## src/rtl/alu_cmd_pkg.sv

```systemverilog
// Shared types and constants for the ALU command entry front end.
package alu_cmd_pkg;

   localparam int unsigned DATA_W_DEF = 4;
   localparam int unsigned OP_W_DEF   = 3;

   // Opcodes understood by the downstream ALU/accumulator
   localparam logic [OP_W_DEF-1:0] OP_LOAD = 3'b000;
   localparam logic [OP_W_DEF-1:0] OP_ADD  = 3'b001;
   localparam logic [OP_W_DEF-1:0] OP_SUB  = 3'b010;
   localparam logic [OP_W_DEF-1:0] OP_AND  = 3'b011;
   localparam logic [OP_W_DEF-1:0] OP_OR   = 3'b100;
   localparam logic [OP_W_DEF-1:0] OP_XOR  = 3'b101;
   localparam logic [OP_W_DEF-1:0] OP_SHL  = 3'b110;
   localparam logic [OP_W_DEF-1:0] OP_CLR  = 3'b111;

   typedef enum logic [1:0] {
      IDLE  = 2'b00,
      GET_A = 2'b01,
      SEND  = 2'b10
   } state_t;

endpackage

```

## src/rtl/key_debounce.sv

```systemverilog
// Key synchronizer, debouncer and falling-edge press detector.
// ALU_CMD_ENTRY_BYPASS_DEBOUNCE_EN removes the debounce counter (db_level follows s2).
module key_debounce #(
   parameter int unsigned DEBOUNCE_CYCLES = 16
) (
   input  logic i_clk,
   input  logic i_rst,
   input  logic i_key_n,
   output logic o_press_c
);

   logic r_s1;
   logic r_s2;
   logic r_db_level_d;
   logic w_db_level;

   // Two-flop synchronizer; idle level is released (1)
   always_ff @(posedge i_clk) begin
      if (i_rst) begin
         r_s1 <= 1'b1;
         r_s2 <= 1'b1;
      end else begin
         r_s1 <= i_key_n;
         r_s2 <= r_s1;
      end
   end

`ifdef ALU_CMD_ENTRY_BYPASS_DEBOUNCE_EN
   assign w_db_level = r_s2;
`else
   localparam int unsigned CNT_W = $clog2(DEBOUNCE_CYCLES + 1);

   logic             r_db_level;
   logic [CNT_W-1:0] r_cnt;

   // Level changes only after DEBOUNCE_CYCLES consecutive disagreeing samples
   always_ff @(posedge i_clk) begin
      if (i_rst) begin
         r_db_level <= 1'b1;
         r_cnt      <= '0;
      end else if (r_s2 == r_db_level) begin
         r_cnt <= '0;
      end else if (r_cnt == CNT_W'(DEBOUNCE_CYCLES - 1)) begin
         r_db_level <= r_s2;
         r_cnt      <= '0;
      end else begin
         r_cnt <= r_cnt + CNT_W'(1);
      end
   end

   assign w_db_level = r_db_level;
`endif

   always_ff @(posedge i_clk) begin
      if (i_rst) begin
         r_db_level_d <= 1'b1;
      end else begin
         r_db_level_d <= w_db_level;
      end
   end

   assign o_press_c = r_db_level_d & ~w_db_level;

endmodule

```

## src/rtl/alu_cmd_entry.sv

```systemverilog
// Switch/push-button command entry: opcode press, operand press, valid/ready send.
// ALU_CMD_ENTRY_BYPASS_DEBOUNCE_EN (in key_debounce) selects the fast-sim no-debounce key path.
module alu_cmd_entry
   import alu_cmd_pkg::*;
#(
   parameter int unsigned DEBOUNCE_CYCLES = 16,
   parameter int unsigned DATA_W          = DATA_W_DEF,
   parameter int unsigned OP_W            = OP_W_DEF
) (
   input  logic              clock,
   input  logic              reset,
   input  logic              key_n,
   input  logic [DATA_W-1:0] sw_data,
   input  logic [OP_W-1:0]   sw_op,
   output logic              cmd_valid,
   input  logic              cmd_ready,
   output logic [OP_W-1:0]   cmd_op,
   output logic [DATA_W-1:0] cmd_data,
   output logic              busy,
   output logic [1:0]        state_dbg
);

   logic              w_press_c;
   state_t            r_state;
   state_t            w_next_state;
   logic              w_cap_op;
   logic              w_cap_data;
   logic              r_cmd_valid;
   logic              r_busy;
   logic [OP_W-1:0]   r_cmd_op;
   logic [DATA_W-1:0] r_cmd_data;

   key_debounce #(
      .DEBOUNCE_CYCLES (DEBOUNCE_CYCLES)
   ) u_key_debounce (
      .i_clk     (clock),
      .i_rst     (reset),
      .i_key_n   (key_n),
      .o_press_c (w_press_c)
   );

   // State register; valid/busy are registered decodes of the next state
   always_ff @(posedge clock) begin
      if (reset) begin
         r_state     <= IDLE;
         r_cmd_valid <= 1'b0;
         r_busy      <= 1'b0;
      end else begin
         r_state     <= w_next_state;
         r_cmd_valid <= (w_next_state == SEND);
         r_busy      <= (w_next_state != IDLE);
      end
   end

   always_comb begin
      w_next_state = r_state;
      w_cap_op     = 1'b0;
      w_cap_data   = 1'b0;
      case (r_state)
         IDLE: begin
            if (w_press_c) begin
               w_cap_op     = 1'b1;
               w_next_state = GET_A;
            end
         end
         GET_A: begin
            if (w_press_c) begin
               w_cap_data   = 1'b1;
               w_next_state = SEND;
            end
         end
         SEND: begin
            // Presses here are dropped; only the handshake leaves SEND
            if (r_cmd_valid && cmd_ready) begin
               w_next_state = IDLE;
            end
         end
         default: w_next_state = IDLE;
      endcase
   end

   // Capture registers hold through SEND and retain their values in IDLE
   always_ff @(posedge clock) begin
      if (reset) begin
         r_cmd_op   <= '0;
         r_cmd_data <= '0;
      end else begin
         if (w_cap_op) begin
            r_cmd_op <= sw_op;
         end
         if (w_cap_data) begin
            r_cmd_data <= sw_data;
         end
      end
   end

   assign cmd_valid = r_cmd_valid;
   assign cmd_op    = r_cmd_op;
   assign cmd_data  = r_cmd_data;
   assign busy      = r_busy;
   assign state_dbg = 2'(r_state);

endmodule

```

## config.mk

```make
export PLATFORM = asap7
export DESIGN_NAME = alu_cmd_entry
export DESIGN_NICKNAME = d
export VERILOG_FILES = /design/src/rtl/alu_cmd_pkg.sv /design/src/rtl/key_debounce.sv /design/src/rtl/alu_cmd_entry.sv
export SDC_FILE = /design/constraint.sdc
export NUM_CORES = 1
export LEC_CHECK = 0
export ABC_AREA = 1
export BUFFER_PORTS_ARGS = -buffer_cell BUFx2_ASAP7_75t_R
export CORE_ASPECT_RATIO = 0.8
export CORE_MARGIN = 1
export CORE_UTILIZATION = 48
export CORNER = BC
export DETAILED_ROUTE_END_ITERATION = 16
export GPL_ROUTABILITY_DRIVEN = 0
export PLACE_DENSITY = 0.76
export SLEW_MARGIN = 20
export SYNTH_ARGS = -nofsm -noshare
export SYNTH_HDL_FRONTEND = slang
export SYNTH_HIERARCHICAL = 1
export SYNTH_MINIMUM_KEEP_SIZE = 0
export SYNTH_SLANG_ARGS = --single-unit
export TNS_END_PERCENT = 20
```

## constraint.sdc

```tcl
# times in ps, capacitances in fF
create_clock -name clock -period 140 [get_ports clock]
set_input_delay 0 -clock clock [delete_from_list [all_inputs] [get_ports clock]]
set_output_delay 0 -clock clock [all_outputs]
set_load 0.5 [all_outputs]
```

* Word-level counts from Yosys, hierarchy flattened
Index checks and enable logic that the tools add are counted.
** Storage, ports and cells
- Flip-flop bits (word level) :: 20
- Latch bits :: 0
- Bits in writable memories :: 0
- Bits in read-only memories :: 0
- Bits of input ports :: 11
- Output and inout port bits :: 11
- Memories kept :: 0
** Cells by class
- Add/subtract/negate cells :: 1
- Multiply operators :: 0
- Div/mod/pow operators :: 0
- $lt $le $gt $ge :: 0
- Eq/ne operators :: 5
- Shift-type cells :: 0
- Multiplexer cells :: 7
- Bitwise gates (word level) :: 3
- Reduce and logical (&&, ||, !) cells :: 5
** Operators by type and width (count)
- 2-bit 2-to-1 mux :: 3
- 2-bit one-hot mux with 3 select lines :: 1
- 5-bit by 1-bit adder with 5-bit output, second input constant :: 1
- 5-bit by 4-bit equality test with 1-bit output, second input constant :: 1
- 2-bit equality test, second input constant :: 2
- 1-bit 2-to-1 mux :: 3
- 3-bit OR reduction :: 1
- 2-bit by 1-bit equality test with 1-bit output, second input constant :: 1
- 2-bit logical NOT :: 1
- 1-bit NOT :: 2
- 2-bit AND reduction :: 1
- 2-bit nonzero test :: 1
- 1-bit AND :: 1
- 1-bit equality test :: 1
- 1-bit logical AND :: 1

* Depth between registers and ports, before layout
Gate-level depths: netlist of the first run.
- Depth in word-level cells :: 5
- Gate-level depth with buffers :: 6
- Mapped depth without buffers :: 6

* Modules after synthesis
Netlist of the first run, hierarchy kept.
** Modules (own cells, without submodules)
- alu_cmd_entry :: times used 1, cells an instance 54, area an instance 7.159 um^2, seq. area each 2.916 um^2
- key_debounce :: times used 1, cells an instance 38, area an instance 5.817 um^2, seq. area each 2.624 um^2

* Worst setup path before layout of the first run
No wires, ideal clock.
- Path type :: register to register
- Start :: reg u_key_debounce.r_db_level
- End :: reg r_state[1], in the netlist state_dbg[1]
- Library setup time :: 11.0 ps
- Arrival time :: 143.0 ps
- Required time :: 129.0 ps
- Path slack :: -13.9 ps
- Cell stages (with the launch flop) :: 7
- Buffers on the path :: 0
- Cells stage by stage :: DFFHQNx1 INVx1 NOR2x1 NAND2x2 NOR2x2 INVx1 AOI21x1
** On the way
- Longest elaborated chain between the ends :: 4
- Elaborated cells between the ends (all ways) :: 5
- Classes of those cells :: mux (3); bitwise (2)
** RTL lines
- from (decl) :: RTL line key_debounce.sv:33 : logic r_db_level;
- from (signal assigned) :: RTL line key_debounce.sv:44 : r_db_level <= r_s2;
- 1-bit NOT * :: RTL line key_debounce.sv:62 : assign o_press_c = r_db_level_d & ~w_db_level;
- 1-bit AND * :: RTL line key_debounce.sv:62
- net w_press_c :: RTL line alu_cmd_entry.sv:23 : logic w_press_c;
- 2-bit 2-to-1 mux, on equally long branches :: RTL line alu_cmd_entry.sv:67, alu_cmd_entry.sv:61
- 2-bit one-hot mux with 3 select lines * :: RTL line alu_cmd_entry.sv:59 : case (r_state)
- to (signal assigned) :: RTL line alu_cmd_entry.sv:49 : r_state <= w_next_state;
- to (decl) :: RTL line alu_cmd_entry.sv:24 : state_t r_state;
Mark *: on every way through the listed nets, which the timed path passes. The rest lies on a longest branch.
A chain may end at the register's enable or synchronous reset.

* Worst setup path in the final report of the first run
- Start :: reg u_key_debounce.r_db_level
- End :: reg r_cmd_data[3], in the netlist cmd_data[3]
** On the way
- Longest elaborated chain between the ends :: 4
** RTL lines
- 1-bit NOT :: RTL line key_debounce.sv:62
- 1-bit AND :: RTL line key_debounce.sv:62
- net w_press_c :: RTL line alu_cmd_entry.sv:23
- 1-bit 2-to-1 mux :: RTL line alu_cmd_entry.sv:67 : if (w_press_c) begin
- 1-bit 2-to-1 mux :: RTL line alu_cmd_entry.sv:59
- to (signal assigned) :: RTL line alu_cmd_entry.sv:92 : r_cmd_data <= sw_data;
- to (decl) :: RTL line alu_cmd_entry.sv:31 : logic [DATA_W-1:0] r_cmd_data;
The timed path passes the listed nets, and every way through them passes these cells.

==> results.yml, run 1 <==
final_layout:
  final_common_cell: "BUFx2"
  drive_above_1_share_pct: 53.6
  fin_cells: 172
  area_growth_pct: 35.1
  nets: 152
  n_antenna_cell: 0
  final_cell_mix: "47 x BUFx2, 18 x DFFHQNx1, 15 x INVx1, 10 x NAND2x1, 8 x OAI21x1"
sta:
  timing.hold.ws_ps: 2.37
  hold_violations: 0
  slew_violations: 0
  rsz0062_at_grt: "no"
  setup_viol: 0
  period_needed_ps: 133
  max_slew_margin_pct: 89.3
  finalClockSkew_ps: 2.50
  worst_pin_slew_ps: 34.3
  min_period_over_period_pct: 94.9
  fmax_ghz: 7.53
clocking:
  cts_sinks: 19
  clockRootBuffer: "BUFx2"
  path_clk_slew_ps: 24
  clock_path_buffers: 2
  h-tree-depth: 1
  cts_tree: "done"
  numCtsBuffers: 3
  clk_latency_ps: 34
  cts_setup_buffers: 0
grt:
  grt_pass1_vias: 871
  grt_pass1_wl_um: 353
  grt_max_degree: 11
  grtUsageTotal_pct: 5.65
  overflow: 0
power:
  internal_power_uw: 260
  totalPowerFinal_uw: 338
  pwr-share-comb_pct: 9.2
  pwr-share-clk_pct: 30.1
  p_switching_uw: 77.6
  powerDensity_mw_per_mm2: 19300
  p_leak_uw: 0.0111
  p_seq_share_pct: 60.7
  p_sw_share_pct: 23.0
  max-vdd-ir-drop_mv: 10.3
synth:
  synth_xor_area_share_pct: 5.06
  synthAdderAreaFrac_pct: 0
  synth_nets: 103
  synth_compound_area_share_pct: 14.8
  ys_ff_latch: 19
  synthesis.area_per_instance_sq_um: 0.141
  ys_warn_count: 33
  synth_cell_types: 23
  synth_area_sq_um: 13.0
  ys_seq_area_share_pct: 42.7
  synth_comb_area_leader: "simple AND/OR/NAND/NOR gates"
  yosys.area_share.simple_pct: 28.4
  synth_cells: 92
worst_setup_path:
  crit_chain: "INVx2 -> NOR2x2 -> NAND2x2 -> BUFx3 -> OAI21x1 -> AOI21x1"
  max_stage_delay_ps: 43
  worstPathMaxFanout: 4
  endpoint_kind: "flop"
  critPathKind: "reg -> reg"
  slowest_stage: "DFFHQNx1"
  worstPathArrival_ps: 158
  required_ps: 165
  critPathLaunchType: "flop"
floorplanning:
  dieArea_sq_um: 52.0
  start_util_pct: 52.0
  dieWidth_um: 7.81
  die_h_um: 6.65
  io_pins: 22
  core_sq_um: 25.0
  rows: 16
route:
  wl_m2_um: 80
  drt-vias-per-instance: 4.83
  via_count: 831
  first_pass_iters: 2
  drc: 0
  drtIter0Drc: 2
  wl_um: 203
  ant_nets: 0
  wl_m3_um: 91
  wire_per_inst_um: 1.18
  wl_m4_um: 15
  routed.top_layer: "M5"
placed_design:
  io_buffers: 21
  dp_hpwl_um: 145
  placed_cells: 146
run_status:
  status: "finished, final reports clean"
flow_run:
  maxCapViolations: 0
hold_path:
  hp-class: "in -> reg"
==> registers in the layout, summed over array words and instances (netlist names) <==
| register | count |
|---|---|
| cmd_op | 3 |
| busy | 1 |
| u_key_debounce/r_cnt | 5 |
| cmd_data | 4 |
| u_key_debounce/r_s2 | 1 |
| state_dbg | 2 |
| u_key_debounce/r_s1 | 1 |
| u_key_debounce/r_db_level | 1 |
| u_key_debounce/r_db_level_d | 1 |
==> timing repair <==
action                                  CTS  global route
endpoints found under the hold margin    14             0
endpoints found under the setup margin    0             2
resized for setup                         0             1
hold buffers                             22             0
==> worst max-delay path: cells and delay by family, from the launching register on <==
kind,cells,cell delay [ps]
buf+inv,2,31
flops,1,43
compound gates,2,18
simple gates,2,30
==> final timing paths <==
path | depth (start not counted) | endpoint | slack (ps) | startpoint
worst max-delay path | 6 | cmd_data[3] | 7 | u_key_debounce/r_db_level
worst min-delay path | 5 | cmd_op[0] | 2 | sw_op[0]
worst max register to register | 6 | cmd_data[3] | 7 | u_key_debounce/r_db_level
worst min register to register | 1 | u_key_debounce/r_s2 | 32 | u_key_debounce/r_s1
==> kinds of logic after synthesis <==
| kind of cell | count (synthesis) |
|---|---|
| DFF | 19 |
| AOI/OAI and AO/OA | 16 |
| and+or+nand+nor | 32 |
| xor gates and xnor gates | 4 |
| buffers and inverters | 21 |
==> area by class of cell <==
class | count | area, sq um
clock buffer | 4 | 0.292
sequential | 19 | 5.55
multi-input combinational | 52 | 6.33
timing repair buffer | 47 | 3.54
tap | 32 | 0.933
fill | 125 | 7.44
inverter | 18 | 0.875
==> synthesized netlist by cell type <==
cell type	n	area, sq um
NAND2x1	10	0.875
NOR2x2	6	0.875
OR3x1	1	0.0875
NAND3x2	2	0.583
BUFx6f	1	0.146
INVx2	1	0.0583
DFFHQNx1	19	5.54
AND2x2	4	0.350
XNOR2x2	1	0.160
XOR2x2	2	0.321
BUFx3	1	0.0875
AND3x2	1	0.102
NAND2x2	2	0.292
NOR2x1	4	0.350
AND3x1	1	0.0875
AOI211x1	1	0.175
INVx1	16	0.700
BUFx2	1	0.0729
INVx5	1	0.102
OAI21x1	8	0.933
OR2x2	1	0.0875
XNOR2x1	1	0.175
AOI21x1	7	0.816
==> stage by stage <==
stage          cell area [sq um]  setup WS, ps  TNS, ps  util, %
2_1_floorplan               13.0        -0.679    -2.95        -
3_3_place_gp                15.6          9.44        0     62.6
3_5_place_dp                15.6          7.95        0     62.6
4_1_cts                     17.5          3.99        0     70.2
5_1_grt                     17.5          2.09        0     70.2
6_report                    17.5          7.12        0     70.2
==> metal layers <==
layer	up-vias	global-route usage (%)
M1	369	-
M2	418	10.9
M3	32	10.8
M4	12	3.34
M5	0	2.85
M6	0	0
M7	-	0
==> power by group through the flow <==
stage	Sequential, uW	Clock (uW)	Combinational (uW)
after detailed placement	214	0	17.6
after global placement	213	0	17.4
after global routing	205	108	32.4
final	205	102	31.2
after floorplan	213	0	9.73
after CTS	205	104	30.8
No activity file was read; power rests on OpenSTA's default activity.
==> run 2, diff against run 1 <==
--- a/config.mk
+++ b/config.mk
@@ -5,15 +5,13 @@
 export SDC_FILE = /design/constraint.sdc
 export NUM_CORES = 1
 export LEC_CHECK = 0
-export ABC_AREA = 1
-export BUFFER_PORTS_ARGS = -buffer_cell BUFx2_ASAP7_75t_R
 export CORE_ASPECT_RATIO = 0.8
-export CORE_MARGIN = 1
-export CORE_UTILIZATION = 48
+export CORE_UTILIZATION = 53
 export CORNER = BC
 export DETAILED_ROUTE_END_ITERATION = 16
+export DONT_BUFFER_PORTS = 1
 export GPL_ROUTABILITY_DRIVEN = 0
-export PLACE_DENSITY = 0.76
+export PLACE_DENSITY = 0.73
 export SLEW_MARGIN = 20
 export SYNTH_ARGS = -nofsm -noshare
 export SYNTH_HDL_FRONTEND = slang
==> run 2 against run 1 <==
Against the previous run: wire length decreased by 6.4%; clock power increased by 39%; sequential power about the same; critical path type unchanged.
==> results.yml, run 2 <==
synth:
  ys_seq_area_share_pct: 48.7
  synth_area_sq_um: 11.4
  async_flop_share_pct: 0
  synth_area_leaders: "DFFHQNx1 49%, OA211x2 6.1%, INVx1 5.8%"
  ys_ff_latch: 19
  yosys-top-cells-count: "19 x DFFHQNx1, 15 x INVx1, 6 x AND3x1, 6 x NAND2x1, 6 x OA211x2"
  synth_cell_types: 22
  synth_top_area_cell: "DFFHQNx1"
  ys_warn_count: 33
  synth_cells: 82
  synthesis.area_per_instance_sq_um: 0.139
  ys.flop_type: "DFFHQNx1"
  synth.most_common_cell: "DFFHQNx1"
  synth_nets: 93
  synth_top_area_share_pct: 48.7
grt:
  grt_pass1_vias: 737
  grtUsageTotal_pct: 5.77
  overflow: 0
  grt_max_degree: 12
  grt_pass1_wl_um: 298
worst_setup_path:
  critPathLaunchType: "flop"
  worstPathArrival_ps: 163
  critPathKind: "reg -> reg"
  required_ps: 169
  crit_chain: "BUFx6f -> INVx2 -> OR3x1 -> BUFx2 -> AOI21x1 -> BUFx2"
  max_stage_delay_ps: 42
  worstPathMaxFanout: 9
  endpoint_kind: "flop"
  cp_common_cell: "BUFx2"
  slowest_stage: "DFFHQNx1"
floorplanning:
  dieArea_sq_um: 44.1
  io_pins: 22
  dieWidth_um: 7.18
  start_util_pct: 54.8
  die_h_um: 6.15
  core_sq_um: 20.8
  rows: 15
power:
  powerDensity_mw_per_mm2: 24900
  max-vdd-ir-drop_mv: 14.3
  totalPowerFinal_uw: 369
  p_leak_uw: 0.00989
sta:
  worst_pin_slew_ps: 32.4
  fmax_ghz: 7.43
  period_needed_ps: 135
  rsz0062_at_grt: "no"
  setup_viol: 0
  slew_violations: 0
  max_slew_margin_pct: 89.9
  min_period_over_period_pct: 96.1
  hold_violations: 0
  layout_setup_ws_ps: 5.44
  setup_tns_ps: 0
  finalClockSkew_ps: 3.05
final_layout:
  final_cell_mix: "29 x BUFx2, 19 x DFFHQNx1, 15 x INVx1"
  final_util_pct: 71.4
  n_antenna_cell: 0
  drive_above_1_share_pct: 48.7
  largest_reg_flops: 5
  nets: 127
  final_common_cell: "BUFx2"
  largest_register: "u_key_debounce/r_cnt"
  area_growth_pct: 30.2
  fillers: 106
flow_run:
  maxCapViolations: 0
route:
  wl_m2_um: 74
  drc: 0
  wl_m4_um: 16
  wl_um: 190
  wl_m3_um: 88
  ant_nets: 0
  via_count: 744
  drtIter0Drc: 3
  wire_per_inst_um: 1.31
  drt-vias-per-instance: 5.13
  first_pass_iters: 2
clocking:
  path_clk_slew_ps: 25
  clk_latency_ps: 34
  cts_tree: "done"
  numCtsBuffers: 3
  clockRootBuffer: "BUFx2"
  clock_path_buffers: 2
  cts_sinks: 19
  h-tree-depth: 1
run_status:
  status: "finished, final reports clean"
placed_design:
  io_buffers: 0
  dp_slack_ps: 5.07
  dp_hpwl_um: 132
hold_path:
  hp-class: "in -> reg"
## run 2: cell count changes after synthesis, sizes merged, moves of 5 or more
cell | before | now
NAND2 | 12 | 7
NOR2 | 10 | 2
OAI21 | 8 | 3
AOI21 | 7 | 2
OA211 | 0 | 6
## run 2: path summary, 6_finish.rpt
check | slack, ps | to | from | cells past startpoint
worst max-delay path | 5 | state_dbg[1] | state_dbg[0] | 6
worst max register to register | 5 | state_dbg[1] | state_dbg[0] | 6
worst min-delay path | 1 | cmd_data[1] | sw_data[1] | 3
worst min register to register | 32 | u_key_debounce/r_s2 | u_key_debounce/r_s1 | 1
## run 2: kinds of logic after synthesis
| group | synth area share, % |
|---|---|
| AO/OA/AOI/OAI | 12.2 |
| XOR/XNOR | 4.23 |
| buffers and inverters | 9.48 |
| flip-flops | 48.7 |
| AND/OR/NAND/NOR | 25.5 |
## run 2: stage by stage
stage	hold WS [ps]	std cells	instance area, sq um
3_3_place_gp	-4.16	114	12.3
6_report	1.33	145	14.8
5_1_grt	0.260	145	14.8
4_1_cts	0.227	142	14.5
2_1_floorplan	-5.27	82	11.4
3_5_place_dp	-4.16	114	12.3
## run 2: layer usage
layer | vias to the layer above | track usage [%] | part of all wire [%]
M7 | - | 0 | 0
M6 | 0 | 0 | 0
M5 | 0 | 3.38 | 5.8
M4 | 15 | 3.86 | 8.4
M3 | 35 | 10.8 | 46
M2 | 366 | 10.6 | 39
M1 | 328 | - | -
## run 2: worst max-delay path: cells and delay by family, from the launching register on
family                 cells  cell delay [ps]
flip-flops                 1               42
AND/OR/NAND/NOR            1               21
buffers and inverters      4               57
AO/OA/AOI/OAI              1                8
## run 2: repair_timing
action / 4_1_cts / 5_1_grt
setup buffers: 0 / 1
setup endpoints to repair: 0 / 2
hold buffers: 24 / 2
hold endpoints to repair: 19 / 2
gates resized for setup: 0 / 2
## run 2: area by class of cell
| type | instances | area, sq um | area share (%) |
|---|---|---|---|
| Sequential cell | 19 | 5.54 | 37.4 |
| Multi-Input combinational cell | 44 | 4.77 | 32.2 |
| Timing Repair Buffer | 32 | 2.48 | 16.7 |
| Tap cell | 30 | 0.875 | 5.90 |
| Inverter | 16 | 0.714 | 4.82 |
| Clock buffer | 4 | 0.452 | 3.05 |
## run 2: power breakdown
group	internal (uW)	switching, uW
clock network	77.2	64.8
registers	204	0.819
logic	13.6	8.73
